File: config.mk
export PLATFORM = asap7
export DESIGN_NAME = latch_bank_arbiter
export DESIGN_NICKNAME = d
export VERILOG_FILES = /design/src/rtl/latch_bank_arbiter_pkg.sv /design/src/rtl/latch_bank_arbiter_rr_arbiter.sv /design/src/rtl/latch_bank_arbiter.sv
export SDC_FILE = /design/constraint.sdc
export NUM_CORES = 1
export LEC_CHECK = 0
export BUFFER_PORTS_ARGS = -buffer_cell BUFx2_ASAP7_75t_R
export CORE_MARGIN = 0.5
export CORE_UTILIZATION = 49
export CORNER = TC
export CTS_BUF_LIST = BUFx4_ASAP7_75t_R BUFx8_ASAP7_75t_R
export CTS_CLUSTER_DIAMETER = 10
export CTS_CLUSTER_SIZE = 8
export DETAILED_ROUTE_END_ITERATION = 16
export PLACE_DENSITY = 0.77
export SYNTH_ARGS = -nofsm -noshare
export SYNTH_HDL_FRONTEND = slang
export SYNTH_SLANG_ARGS = --single-unit
File: constraint.sdc
# times in ps, capacitances in fF
create_clock -name Clk -period 230 [get_ports Clk]
set_input_delay 11.5 -clock Clk [delete_from_list [all_inputs] [get_ports Clk]]
set_output_delay 11.5 -clock Clk [all_outputs]
set_load 0.5 [all_outputs]
File: src/rtl/latch_bank_arbiter_pkg.sv
// Shared definitions for the latch bank arbiter.
// Holds the FSM state encoding used by the top level.
// Build macro: LATCH_BANK_CLEAR_EN adds the CLEAR state (bank-wide latch reset).
package latch_bank_arbiter_pkg;

    // Write sequence states; CLEAR exists only when the clear feature is built in.
    typedef enum logic [2:0] {
        IDLE  = 3'd0,
        SETUP = 3'd1,
        OPEN  = 3'd2,
        HOLD  = 3'd3
`ifdef LATCH_BANK_CLEAR_EN
        ,
        CLEAR = 3'd4
`endif
    } state_t;

    // Round-robin successor of a requester index.
    function automatic int unsigned rr_next(input int unsigned idx, input int unsigned n_req);
        return (idx + 1 >= n_req) ? 0 : idx + 1;
    endfunction

endpackage

File: src/rtl/latch_bank_arbiter_rr_arbiter.sv
// rr_arbiter: combinational round-robin pick.
// Searches req starting at rr_ptr, wrapping modulo N_REQ, and returns the
// first set bit both as a one-hot grant and as a binary index.
// grant is all-zero when req is all-zero (idx is then 0 and meaningless).
module rr_arbiter #(
    parameter  int N_REQ = 4,
    localparam int IDX_W = $clog2(N_REQ)
) (
    input  logic [N_REQ-1:0] req,
    input  logic [IDX_W-1:0] rr_ptr,
    output logic [N_REQ-1:0] grant,
    output logic [IDX_W-1:0] idx
);

    logic [N_REQ-1:0] rotated;
    logic [IDX_W-1:0] offset;
    logic [IDX_W:0]   sum;

    // Rotate req so rr_ptr sits at bit 0, take the lowest set bit, rotate back.
    always_comb begin
        // NOTE: every variable gets a default before any branch so no latch is inferred.
        rotated = N_REQ'({req, req} >> rr_ptr);
        offset  = '0;
        for (int i = N_REQ - 1; i >= 0; i--) begin
            if (rotated[i]) begin
                offset = IDX_W'(i);
            end
        end
        sum = {1'b0, rr_ptr} + {1'b0, offset};
        if (sum >= (IDX_W + 1)'(N_REQ)) begin
            sum = sum - (IDX_W + 1)'(N_REQ);
        end
        idx   = sum[IDX_W-1:0];
        grant = '0;
        for (int i = 0; i < N_REQ; i++) begin
            grant[i] = (|req) && (idx == IDX_W'(i));
        end
    end

endmodule

File: src/rtl/latch_bank_arbiter.sv
// latch_bank_arbiter: shares one bank of 2**ADDR_W level-sensitive latches
// among N_REQ requesters. Each write runs SETUP -> OPEN (OPEN_CYC cycles) ->
// HOLD so the latch D input is stable before, during and after the gate.
// Every output is a flop; nothing is decoded combinationally from state, so
// the latch gates cannot glitch.
// Build macro: LATCH_BANK_CLEAR_EN adds clr_req / latch_rst / clr_done and
// the CLEAR state.
module latch_bank_arbiter
    import latch_bank_arbiter_pkg::*;
#(
    parameter int N_REQ    = 4,
    parameter int DATA_W   = 8,
    parameter int ADDR_W   = 2,
    parameter int OPEN_CYC = 1
) (
    input  logic                     Clk,
    input  logic                     Reset_n,
    input  logic [N_REQ-1:0]         req,
    input  logic [N_REQ*ADDR_W-1:0]  req_addr,
    input  logic [N_REQ*DATA_W-1:0]  req_data,
`ifdef LATCH_BANK_CLEAR_EN
    input  logic                     clr_req,
    output logic                     latch_rst,
    output logic                     clr_done,
`endif
    output logic [N_REQ-1:0]         gnt,
    output logic                     busy,
    output logic [DATA_W-1:0]        latch_d,
    output logic [(2**ADDR_W)-1:0]   latch_en
);

    localparam int IDX_W   = $clog2(N_REQ);
    localparam int N_LATCH = 2 ** ADDR_W;
    localparam int CNT_W   = $clog2(OPEN_CYC + 1);

    state_t              state, state_next;
    logic [IDX_W-1:0]    rr_ptr, rr_ptr_next;
    logic [IDX_W-1:0]    cap_idx, cap_idx_next;
    logic [N_REQ-1:0]    cap_gnt, cap_gnt_next;
    logic [ADDR_W-1:0]   cap_addr, cap_addr_next;
    logic [CNT_W-1:0]    open_cnt, open_cnt_next;

    logic [N_REQ-1:0]    gnt_next;
    logic                busy_next;
    logic [DATA_W-1:0]   latch_d_next;
    logic [N_LATCH-1:0]  latch_en_next;
`ifdef LATCH_BANK_CLEAR_EN
    logic                latch_rst_next;
    logic                clr_done_next;
`endif

    logic [N_REQ-1:0]    win_grant;
    logic [IDX_W-1:0]    win_idx;
    logic [ADDR_W-1:0]   win_addr;
    logic [DATA_W-1:0]   win_data;
    logic [N_LATCH-1:0]  addr_dec;
    logic [IDX_W-1:0]    ptr_after;

    rr_arbiter #(
        .N_REQ (N_REQ)
    ) u_rr_arbiter (
        .req    (req),
        .rr_ptr (rr_ptr),
        .grant  (win_grant),
        .idx    (win_idx)
    );

    // Winner's address/data slices, gate decode of the captured address and
    // the pointer value that follows the captured winner.
    always_comb begin
        win_addr = '0;
        win_data = '0;
        for (int i = 0; i < N_REQ; i++) begin
            win_addr = win_addr | ({ADDR_W{win_grant[i]}} & req_addr[i*ADDR_W +: ADDR_W]);
            win_data = win_data | ({DATA_W{win_grant[i]}} & req_data[i*DATA_W +: DATA_W]);
        end
        addr_dec = '0;
        for (int i = 0; i < N_LATCH; i++) begin
            addr_dec[i] = (cap_addr == ADDR_W'(i));
        end
        ptr_after = IDX_W'(rr_next(int'(cap_idx), N_REQ));
    end

    // Next-state logic plus the next value of every registered output.
    always_comb begin
        state_next    = state;
        rr_ptr_next   = rr_ptr;
        cap_idx_next  = cap_idx;
        cap_gnt_next  = cap_gnt;
        cap_addr_next = cap_addr;
        open_cnt_next = open_cnt;
        gnt_next      = '0;
        busy_next     = 1'b0;
        latch_d_next  = latch_d;
        latch_en_next = '0;
`ifdef LATCH_BANK_CLEAR_EN
        latch_rst_next = 1'b0;
        clr_done_next  = 1'b0;
`endif
        unique case (state)
            IDLE: begin
`ifdef LATCH_BANK_CLEAR_EN
                if (clr_req) begin
                    state_next     = CLEAR;
                    latch_rst_next = 1'b1;
                    busy_next      = 1'b1;
                end else
`endif
                if (|req) begin
                    state_next    = SETUP;
                    cap_idx_next  = win_idx;
                    cap_gnt_next  = win_grant;
                    cap_addr_next = win_addr;
                    latch_d_next  = win_data;
                    busy_next     = 1'b1;
                end
            end
            SETUP: begin
                state_next    = OPEN;
                open_cnt_next = CNT_W'(OPEN_CYC);
                latch_en_next = addr_dec;
                busy_next     = 1'b1;
            end
            OPEN: begin
                busy_next = 1'b1;
                if (open_cnt == CNT_W'(1)) begin
                    state_next = HOLD;
                    gnt_next   = cap_gnt;
                end else begin
                    open_cnt_next = open_cnt - CNT_W'(1);
                    latch_en_next = addr_dec;
                end
            end
            HOLD: begin
                state_next  = IDLE;
                rr_ptr_next = ptr_after;
            end
`ifdef LATCH_BANK_CLEAR_EN
            CLEAR: begin
                state_next    = IDLE;
                clr_done_next = 1'b1;
            end
`endif
            default: begin
                state_next = IDLE;
            end
        endcase
    end

    // State, capture registers, OPEN counter and output flops.
    always_ff @(posedge Clk or negedge Reset_n) begin
        if (!Reset_n) begin
            // NOTE: capture registers are reset too; an aborted write must leave no stale gnt behind.
            state    <= IDLE;
            rr_ptr   <= '0;
            cap_idx  <= '0;
            cap_gnt  <= '0;
            cap_addr <= '0;
            open_cnt <= '0;
            gnt      <= '0;
            busy     <= 1'b0;
            latch_d  <= '0;
            latch_en <= '0;
`ifdef LATCH_BANK_CLEAR_EN
            latch_rst <= 1'b0;
            clr_done  <= 1'b0;
`endif
        end else begin
            // NOTE: non-blocking assignments so every flop samples pre-edge values.
            state    <= state_next;
            rr_ptr   <= rr_ptr_next;
            cap_idx  <= cap_idx_next;
            cap_gnt  <= cap_gnt_next;
            cap_addr <= cap_addr_next;
            open_cnt <= open_cnt_next;
            gnt      <= gnt_next;
            busy     <= busy_next;
            latch_d  <= latch_d_next;
            latch_en <= latch_en_next;
`ifdef LATCH_BANK_CLEAR_EN
            latch_rst <= latch_rst_next;
            clr_done  <= clr_done_next;
`endif
        end
    end

endmodule
==> reports/qor.csv, run 1 <==
stage;metric;value;unit
status;status;finished with violations;
status;violations;setup timing;
power_and_ir_drop;p_sw;0.339;mW
place;portBuffers;62;
route;vias;2379;
power_and_ir_drop;switching_share;37.4;%
die;start_util;51.2;%
setup_path;critPathLaunchType;flip-flop;
sta;period_share;102;%
power_and_ir_drop;power.leakage;26.2;nW
synthesis;synth_seq_area_share;43.7;%
flow_run;drv_cap;0;
route;wirelength;610;um
die;row_count;26;
synthesis;yosysUniqueCellTypes;28;
setup_path;critPathMaxFanout;7;
sta;hold_violations;0;
route;wire_per_inst;1.53;um
route;wl_m4;69;um
sta;clock_skew;2.77;ps
route;m2_length;179;um
clock_tree;clock_sinks;30;
synthesis;synth_cells;190;
die;dieArea;68.6;um^2
route;wl_m3;328;um
clock_tree;cts_buffer_depth;2;
power_and_ir_drop;intPower;0.567;mW
sta;holdWs;7.96;ps
clock_tree;root_buffer;BUFx4;
clock_tree;htreeDepth;2;
global_route;grt-ovfl-total;0;
route;avgViaCountPerCell;5.98;
place;gp_congestion;0.515;
power_and_ir_drop;pwr-share-comb;53.8;%
power_and_ir_drop;p_per_area;23600;nW/um^2
sta;finalCriticalPeriod;234;ps
setup_path;cp.required;264;ps
sta;max-slew-margin-rel;58.0;%
layout;final_layout_size_suffix_gt1_share;50.6;%
clock_tree;cts_buffers;5;
synthesis;ys_ff_latch;30;
route;drt_iter0_markers;46;
die;die_x;8.29;um
layout;antenna_cells;0;
power_and_ir_drop;power_frac_seq;33.6;%
sta;tightest_slew;134;ps
layout;nFillCells;224;
layout;final_util;75.6;%
power_and_ir_drop;power.total;0.906;mW
sta;setup_ws;-4.25;ps
place;dpl_cell_area;33.4;um^2
clock_tree;clk_latency;53;ps
hold_path;hp-class;input pin to async pin;
clock_tree;cts_tree;built;
die;io_pins;63;
layout;area_growth;47.7;%
sta;setup_viol;9;
die;coreArea;50.8;um^2
route;first_pass_iters;4;
synthesis;netlist_area;26.0;um^2
layout;final_cells;398;
setup_path;arrival;269;ps
place;dp_hpwl;375;um
layout;final_common_cell;BUFx2;
layout;layout_common_cells;BUFx2 (115), INVx1 (54), DFFASRHQNx1 (30), TIEHIx1 (30), AOI21x1 (17);
route;remaining_drc_errors;0;
global_route;grt_max_degree;31;
clock_tree;clk_pin_slew;20;ps
sta;rsz0062_at_grt;true;
global_route;grt_use_total;11.7;%
layout;postLayoutCellArea;38.4;um^2
global_route;first_global_vias;2327;
synthesis;syn_area_per_cell;0.137;um^2
sta;maxSlewViolCount;0;
global_route;grt_pass1_wl;991;um
die;die_y;8.29;um
place;dp_cells;334;
synthesis;ys_warn_count;1;
route;antenna_left;0;
setup_path;cp-end-kind;flip-flop;
sta;fmax;4.27;GHz
power_and_ir_drop;vdd_drop_max;5.75;mV
setup_path;crit_type;flip-flop to flip-flop;
layout;nNetsFinal;391;
power_and_ir_drop;p_clk_share;12.6;%
power by group through the flow:
stage / Combinational (mW) / Sequential, mW / Clock (mW)
global route: 0.510 / 0.308 / 0.119
finish: 0.488 / 0.304 / 0.115
detailed placement: 0.458 / 0.308 / 0
global placement: 0.452 / 0.306 / 0
CTS: 0.481 / 0.304 / 0.115
floorplan: 0.368 / 0.296 / 0
path summary, 6_finish.rpt:
check | cells past startpoint | end | start | slack, ps
worst max-delay path | 5 | latch_d[4] | rr_ptr[1] | -4
worst min-delay path | 3 | cap_gnt[1] | Reset_n | 8
worst max register to register | 5 | latch_d[4] | rr_ptr[1] | -4
worst min register to register | 1 | latch_d[0] | latch_d[0] | 57
max in group asynchronous | 3 | cap_idx[1] | Reset_n | 188
min in group Clk | 5 | latch_d[0] | req_data[16] | 13
logic make-up (layout without fill, tap and decap cells):
family / Yosys count / after routing / synth area share [%]
buffers and inverters: 67 / 192 / 14.5
AO/OA/AOI/OAI: 60 / 62 / 29.6
AND/OR/NAND/NOR: 31 / 31 / 11.4
flip-flops: 30 / 30 / 43.7
other: 1 / 30 / 0.168
XOR/XNOR: 1 / 1 / 0.617
stage by stage:
| step | setup TNS (ps) | setup WS [ps] |
|---|---|---|
| finish | -13.5 | -4.25 |
| global route | -46.3 | -8.24 |
| CTS | -5.72 | -1.33 |
| detailed placement | -205 | -21.9 |
| global placement | -149 | -17.0 |
| floorplan | -80.6 | -9.04 |
cells in the mapped netlist:
cell,count,area (um^2)
OR3x1,2,0.175
INVx1,54,2.36
AO222x2,1,0.175
AO21x1,8,0.700
BUFx6f,3,0.437
DFFASRHQNx1,30,11.4
AND3x2,1,0.102
OA21x2,8,0.816
BUFx3,1,0.0875
AO221x1,2,0.292
AOI22x1,10,1.46
OA222x2,10,1.75
XOR2x2,1,0.160
OA22x2,1,0.146
AND2x2,5,0.437
BUFx4f,1,0.117
BUFx12f,1,0.262
NAND2x1,5,0.437
NAND3x2,1,0.292
OR2x2,5,0.437
BUFx2,7,0.510
OR4x2,1,0.117
AND3x1,4,0.350
NOR2x1,7,0.612
OA211x2,1,0.117
AO22x1,2,0.262
TIEHIx1,1,0.0437
AOI21x1,17,1.98
critical path: stages, from the launching register on:
cell and delay, ps:
DFFASRHQNx1 63, BUFx3 29, AO21x1 24, AO221x2 44, OA222x2 37, AOI22x1 16
flip-flops by register name, indices dropped and copies added (netlist names):
name,flops
latch_d,8
cap_gnt,4
gnt,4
latch_en,4
cap_addr,2
cap_idx,2
rr_ptr,2
state,2
busy,1
open_cnt,1
repair_timing:
| item | in CTS | in global routing |
|---|---|---|
| gates cloned | 1 | 1 |
| pin swaps | 1 | 2 |
| endpoints found under the hold margin | 41 | 0 |
| gates resized for setup | 1 | 0 |
| setup buffers | 1 | 0 |
| hold buffers | 53 | 0 |
| endpoints found under the setup margin | 11 | 10 |
cell type report:
class / instances / area, um^2 / area share [%]
tie: 30 / 1.31 / 3.42
clock inverter: 1 / 0.0583 / 0.152
clock buffer: 7 / 0.787 / 2.05
timing repair buffer: 130 / 9.93 / 25.8
inverter: 54 / 2.36 / 6.15
tap: 52 / 1.52 / 3.95
multi-input combinational: 94 / 11.1 / 28.8
sequential: 30 / 11.4 / 29.6
metal layers:
layer | vias to the layer above | part of all wire (%) | track usage (%)
M1 | 907 | - | -
M2 | 1216 | 29 | 22.6
M3 | 213 | 54 | 26.3
M4 | 43 | 11 | 2.69
M5 | 0 | 5.2 | 4.93
M6 | 0 | 0 | 0
M7 | - | 0 | 0
Note: power is estimated with default switching activity, not from simulation.
==> run 2: changes to the inputs <==
--- a/config.mk
+++ b/config.mk
@@ -5,6 +5,7 @@
 export SDC_FILE = /design/constraint.sdc
 export NUM_CORES = 1
 export LEC_CHECK = 0
+export ABC_AREA = 0
 export BUFFER_PORTS_ARGS = -buffer_cell BUFx2_ASAP7_75t_R
 export CORE_MARGIN = 0.5
 export CORE_UTILIZATION = 49
@@ -13,6 +14,7 @@
 export CTS_CLUSTER_DIAMETER = 10
 export CTS_CLUSTER_SIZE = 8
 export DETAILED_ROUTE_END_ITERATION = 16
+export MAX_ROUTING_LAYER = M5
 export PLACE_DENSITY = 0.77
 export SYNTH_ARGS = -nofsm -noshare
 export SYNTH_HDL_FRONTEND = slang
==> reports/qor.csv, run 2 (synthesis gave the netlist of run 1 again) <==
stage;metric;value;unit;change
die;dieArea;68.6;um^2;unchanged
sta;holdWs;8.40;ps;was 7.96 ps
setup_path;crit_type;flip-flop to flip-flop;;unchanged
setup_path;reg2reg_depth;5;;unchanged
sta;max-slew-margin-rel;60.2;%;was 58.0%
sta;fmax;4.29;GHz;was 4.27 GHz
sta;period_share;101;%;was 102%
setup_path;critPathMaxFanout;7;;unchanged
die;start_util;51.2;%;unchanged
layout;area_growth;47.8;%;was 47.7%
global_route;first_global_vias;2243;;was 2327
setup_path;arrival;267;ps;was 269 ps
power_and_ir_drop;power.leakage;26.2;nW;about the same
die;die_x;8.29;um;unchanged
clock_tree;root_buffer;BUFx4;;unchanged
power_and_ir_drop;power.total;0.904;mW;was 0.906 mW
power_and_ir_drop;vdd_drop_max;7.13;mV;was 5.75 mV
setup_path;critPathLaunchType;flip-flop;;unchanged
layout;layout_common_cells;BUFx2 (115), INVx1 (54), DFFASRHQNx1 (30), TIEHIx1 (30), AOI21x1 (17);;unchanged
layout;final_util;75.7;%;was 75.6%
clock_tree;clk_latency;53;ps;about the same
hold_path;hp-class;input pin to async pin;;unchanged
setup_path;cp.required;264;ps;about the same
route;first_pass_iters;3;;was 4
layout;antenna_cells;0;;unchanged
sta;clock_skew;2.37;ps;was 2.77 ps
status;violations;setup timing;;unchanged
die;io_pins;63;;unchanged
place;dp_hpwl;371;um;was 375 um
setup_path;r2r_end;latch_d[5];;was latch_d[4]
flow_run;drv_cap;0;;unchanged
sta;setup_ws;-2.87;ps;was -4.25 ps
clock_tree;htreeDepth;2;;unchanged
status;status;finished with violations;;unchanged
die;die_y;8.29;um;unchanged
global_route;grt_pass1_wl;937;um;was 991 um
clock_tree;clk_pin_slew;19;ps;was 20 ps
place;portBuffers;62;;unchanged
clock_tree;clock_sinks;30;;unchanged
sta;rsz0062_at_grt;true;;unchanged
layout;final_layout_size_suffix_gt1_share;50.9;%;was 50.6%
power_and_ir_drop;p_per_area;23500;nW/um^2;was 23600 nW/um^2
route;vias;2278;;was 2379
layout;largest_reg_flops;8;;unchanged
setup_path;cp-end-kind;flip-flop;;unchanged
route;antenna_left;0;;unchanged
setup_path;rrSetupSlack;-3;ps;was -4 ps
route;wirelength;567;um;was 610 um
clock_tree;cts_buffers;5;;unchanged
route;remaining_drc_errors;0;;unchanged
clock_tree;cts_buffer_depth;2;;unchanged
global_route;grt_max_degree;31;;unchanged
place;gp_congestion;0.520;;was 0.515
sta;setup_viol;5;;was 9
layout;final_common_cell;BUFx2;;unchanged
die;coreArea;50.8;um^2;unchanged
route;avgViaCountPerCell;5.72;;was 5.98
global_route;grt_use_total;14.2;%;was 11.7%
setup_path;r2r-start;rr_ptr[1];;unchanged
sta;finalSetupTns;-7.32;ps;was -13.5 ps
global_route;grt-ovfl-total;0;;unchanged
sta;maxSlewViolCount;0;;unchanged
die;row_count;26;;unchanged
sta;tightest_slew;127;ps;was 134 ps
clock_tree;cts_tree;built;;unchanged
route;wire_per_inst;1.42;um;was 1.53 um
layout;nNetsFinal;391;;unchanged
route;drt_iter0_markers;36;;was 46
sta;finalCriticalPeriod;233;ps;was 234 ps
layout;regMostFlops;latch_d;;unchanged
sta;hold_violations;0;;unchanged
-- run 2: cell count changes in the layout (fill, tap and decap cells not counted) --
cell,delta
AO221x1,-1
AO221x2,+1
-- run 2: cell type report --
cell class / instances / area [um^2]
inverter: 54 / 2.36
clock buffer: 7 / 0.787
timing repair buffer: 130 / 9.93
multi-input combinational: 94 / 11.1
tap: 52 / 1.52
sequential: 30 / 11.4
tie: 30 / 1.31
fill: 220 / 12.4
clock inverter: 1 / 0.0583
-- run 2: worst max-delay path by stage --
stage              start           to  slack [ps]  cells past startpoint
6_report       rr_ptr[1]   latch_d[5]          -3                      5
3_3_place_gp   rr_ptr[1]  cap_addr[1]         -17                      5
2_1_floorplan  rr_ptr[1]   latch_d[0]          -9                      6
5_1_grt        rr_ptr[1]   latch_d[5]          -7                      5
3_5_place_dp   rr_ptr[1]  cap_addr[1]         -20                      5
4_1_cts        rr_ptr[1]   latch_d[3]          -1                      5
-- run 2: where the power goes --
part	switching [mW]	total, mW	internal (mW)
Combinational	0.231	0.487	0.256
Sequential	0.0545	0.304	0.249
Clock	0.0508	0.113	0.0623
-- run 2: worst max-delay path, stage by stage (launching register included) --
cell,delay (ps)
DFFASRHQNx1,62
BUFx3,29
AO21x1,25
AO221x2,44
OA222x2,37
AOI22x1,15
-- run 2: metrics by stage --
stage | setup slack, ps | std cells | instance area [um^2]
2_1_floorplan | -9.04 | 219 | 27.3
3_3_place_gp | -17.5 | 334 | 33.4
3_5_place_dp | -20.4 | 334 | 33.4
4_1_cts | -1.02 | 397 | 38.3
5_1_grt | -7.44 | 398 | 38.4
6_report | -2.87 | 398 | 38.4
-- run 2: repair_timing --
action | CTS | global route
hold buffers | 53 | 0
pin swaps | 2 | 5
resized for setup | 1 | 1
endpoints found under the hold margin | 41 | 0
setup buffers | 1 | 0
gates cloned | 1 | 1
setup endpoints to repair | 11 | 10
-- run 2: per-layer routing --
layer / wire, um / vias to the layer above / GRT usage, %
M3: 305 / 165 / 24.9
M7: 0 / - / -
M2: 175 / 1169 / 20.8
M4: 57 / 37 / 2.39
M1: - / 907 / -
M5: 29 / 0 / 4.61
M6: 0 / 0 / -
==> run 3: changes to the inputs <==
--- a/config.mk
+++ b/config.mk
@@ -16,6 +16,7 @@
 export DETAILED_ROUTE_END_ITERATION = 16
 export MAX_ROUTING_LAYER = M5
 export PLACE_DENSITY = 0.77
+export REMOVE_ABC_BUFFERS = 1
 export SYNTH_ARGS = -nofsm -noshare
 export SYNTH_HDL_FRONTEND = slang
 export SYNTH_SLANG_ARGS = --single-unit
==> reports/qor.csv, run 3 (synthesis gave the netlist of run 1 again) <==
stage;metric;value;unit;change
status;status;finished with violations;;unchanged
status;violations;setup timing;;unchanged
sta;holdWs;0.279;ps;was 8.40 ps
place;dp_hpwl;363;um;was 371 um
setup_path;cp.required;264;ps;about the same
power_and_ir_drop;p_sw;0.340;mW;was 0.336 mW
sta;finalCriticalPeriod;237;ps;was 233 ps
sta;clock_skew;3.27;ps;was 2.37 ps
power_and_ir_drop;power_frac_seq;34.7;%;was 33.6%
setup_path;arrival;271;ps;was 267 ps
global_route;grt_max_degree;31;;unchanged
hold_path;min_to;latch_d[3];;
layout;final_layout_size_suffix_gt1_share;50.4;%;was 50.9%
sta;setup_ws;-6.70;ps;was -2.87 ps
hold_path;hp-start;req_data[27];;
setup_path;crit_type;flip-flop to flip-flop;;unchanged
layout;final_common_cell;BUFx2;;unchanged
clock_tree;htreeDepth;2;;unchanged
power_and_ir_drop;power.leakage;26.0;nW;was 26.2 nW
place;gp_congestion;0.513;;was 0.520
layout;layout_common_cells;BUFx2 (114), INVx1 (53), DFFASRHQNx1 (30), TIEHIx1 (30), AOI21x1 (17);;was BUFx2 (115), INVx1 (54), DFFASRHQNx1 (30), TIEHIx1 (30), AOI21x1 (17)
layout;final_util;75.1;%;was 75.7%
power_and_ir_drop;power.total;0.886;mW;was 0.904 mW
sta;tightest_slew;132;ps;was 127 ps
clock_tree;clk_pin_slew;19;ps;about the same
layout;nFillCells;241;;was 220
route;antenna_left;0;;unchanged
die;io_pins;63;;unchanged
route;wire_per_inst;1.48;um;was 1.42 um
setup_path;r2r_end;latch_d[6];;was latch_d[5]
die;dieArea;68.6;um^2;unchanged
clock_tree;root_buffer;BUFx4;;unchanged
place;portBuffers;62;;unchanged
sta;period_share;103;%;was 101%
clock_tree;cts_buffers;5;;unchanged
setup_path;critPathLaunchType;flip-flop;;unchanged
sta;max-slew-margin-rel;58.7;%;was 60.2%
sta;finalSetupTns;-38.3;ps;was -7.32 ps
route;remaining_drc_errors;0;;unchanged
route;avgViaCountPerCell;5.86;;was 5.72
die;row_count;26;;unchanged
power_and_ir_drop;pwr-share-comb;54.8;%;was 53.8%
layout;nNetsFinal;389;;was 391
clock_tree;cts_tree;built;;unchanged
sta;hold_violations;0;;unchanged
power_and_ir_drop;switching_share;38.4;%;was 37.2%
die;start_util;51.2;%;unchanged
flow_run;drv_cap;0;;unchanged
global_route;first_global_vias;2369;;was 2243
sta;fmax;4.22;GHz;was 4.29 GHz
setup_path;critPathMaxFanout;6;;was 7
layout;largest_reg_flops;8;;unchanged
place;dpl_cell_area;33.1;um^2;was 33.4 um^2
layout;postLayoutCellArea;38.1;um^2;was 38.4 um^2
setup_path;cp-end-kind;flip-flop;;unchanged
power_and_ir_drop;p_per_area;23200;nW/um^2;was 23500 nW/um^2
global_route;grt_use_total;14.9;%;was 14.2%
place;pre_cts_ws;-17.2;ps;was -20.4 ps
hold_path;min_path_cells;4;;
layout;area_growth;46.6;%;was 47.8%
layout;final_cells;395;;was 398
die;die_y;8.29;um;unchanged
sta;maxSlewViolCount;0;;unchanged
setup_path;rrSetupSlack;-7;ps;was -3 ps
sta;rsz0062_at_grt;true;;unchanged
layout;antenna_cells;0;;unchanged
route;wirelength;583;um;was 567 um
power_and_ir_drop;vdd_drop_max;6.36;mV;was 7.13 mV
layout;regMostFlops;latch_d;;unchanged
place;dp_cells;330;;was 334
global_route;grt-ovfl-total;0;;unchanged
power_and_ir_drop;p_clk_share;10.5;%;was 12.5%
power_and_ir_drop;intPower;0.546;mW;was 0.568 mW
route;first_pass_iters;3;;unchanged
route;vias;2314;;was 2278
route;drt_iter0_markers;21;;was 36
sta;setup_viol;10;;was 5
setup_path;reg2reg_depth;6;;was 5
clock_tree;clk_latency;54;ps;was 53 ps
global_route;grt_pass1_wl;977;um;was 937 um
setup_path;r2r-start;rr_ptr[1];;unchanged
die;coreArea;50.8;um^2;unchanged
clock_tree;cts_buffer_depth;2;;unchanged
hold_path;hp-class;input pin to flip-flop;;was input pin to async pin
clock_tree;clock_sinks;30;;unchanged
setup_path;startpoint;rr_ptr[1];;unchanged
die;die_x;8.29;um;unchanged
==> run 3: cell count changes in the layout (fill, tap and decap cells not counted), sizes merged <==
cell	change
BUF	-4
AO221	-1
INV	+1
OA22	+1
==> run 3: metal layers <==
layer | wire length [um] | GRT usage (%) | up-vias
M7 | 0 | - | -
M6 | 0 | - | 0
M5 | 37 | 5.76 | 0
M4 | 46 | 2.75 | 44
M3 | 313 | 25.0 | 155
M2 | 186 | 22.3 | 1214
M1 | - | - | 901
==> run 3: area by class of cell <==
cell class	instances	area, um^2	area share [%]
flip-flops and latches	30	11.4	29.8
multi-input cells	94	11.1	29.0
repair buffers	128	9.86	25.9
inverters	54	2.38	6.23
well taps	52	1.52	3.98
tie cells	30	1.31	3.44
clock buffers	5	0.510	1.34
clock inverters	2	0.117	0.306
==> run 3: worst max-delay path, stage by stage, from the launching register on <==
cell,delay [ps]
DFFASRHQNx1,71
INVx2,15
BUFx3,21
OA21x2,25
OA22x2,36
OA222x2,35
AOI22x1,15
==> run 3: what timing repair did <==
action	4_1_cts	5_1_grt
gates cloned	2	0
setup buffers	2	2
pin swaps	3	4
resized for setup	0	2
endpoints found under the hold margin	41	1
hold buffers	51	1
endpoints found under the setup margin	11	10
==> run 3: how the worst max path moves through the flow <==
stage	to
after floorplan	cap_addr[0]
after global placement	latch_d[1]
after detailed placement	latch_d[6]
after CTS	latch_d[6]
after global routing	latch_d[2]
final	latch_d[6]
==> run 3: power by group through the flow <==
stage                     combinational (mW)  sequential, mW  clock, mW
after floorplan                        0.304           0.313          0
after global placement                 0.437           0.309          0
after detailed placement               0.443           0.311          0
after CTS                              0.472           0.307     0.0928
after global routing                   0.508           0.312     0.0989
final                                  0.486           0.307     0.0927
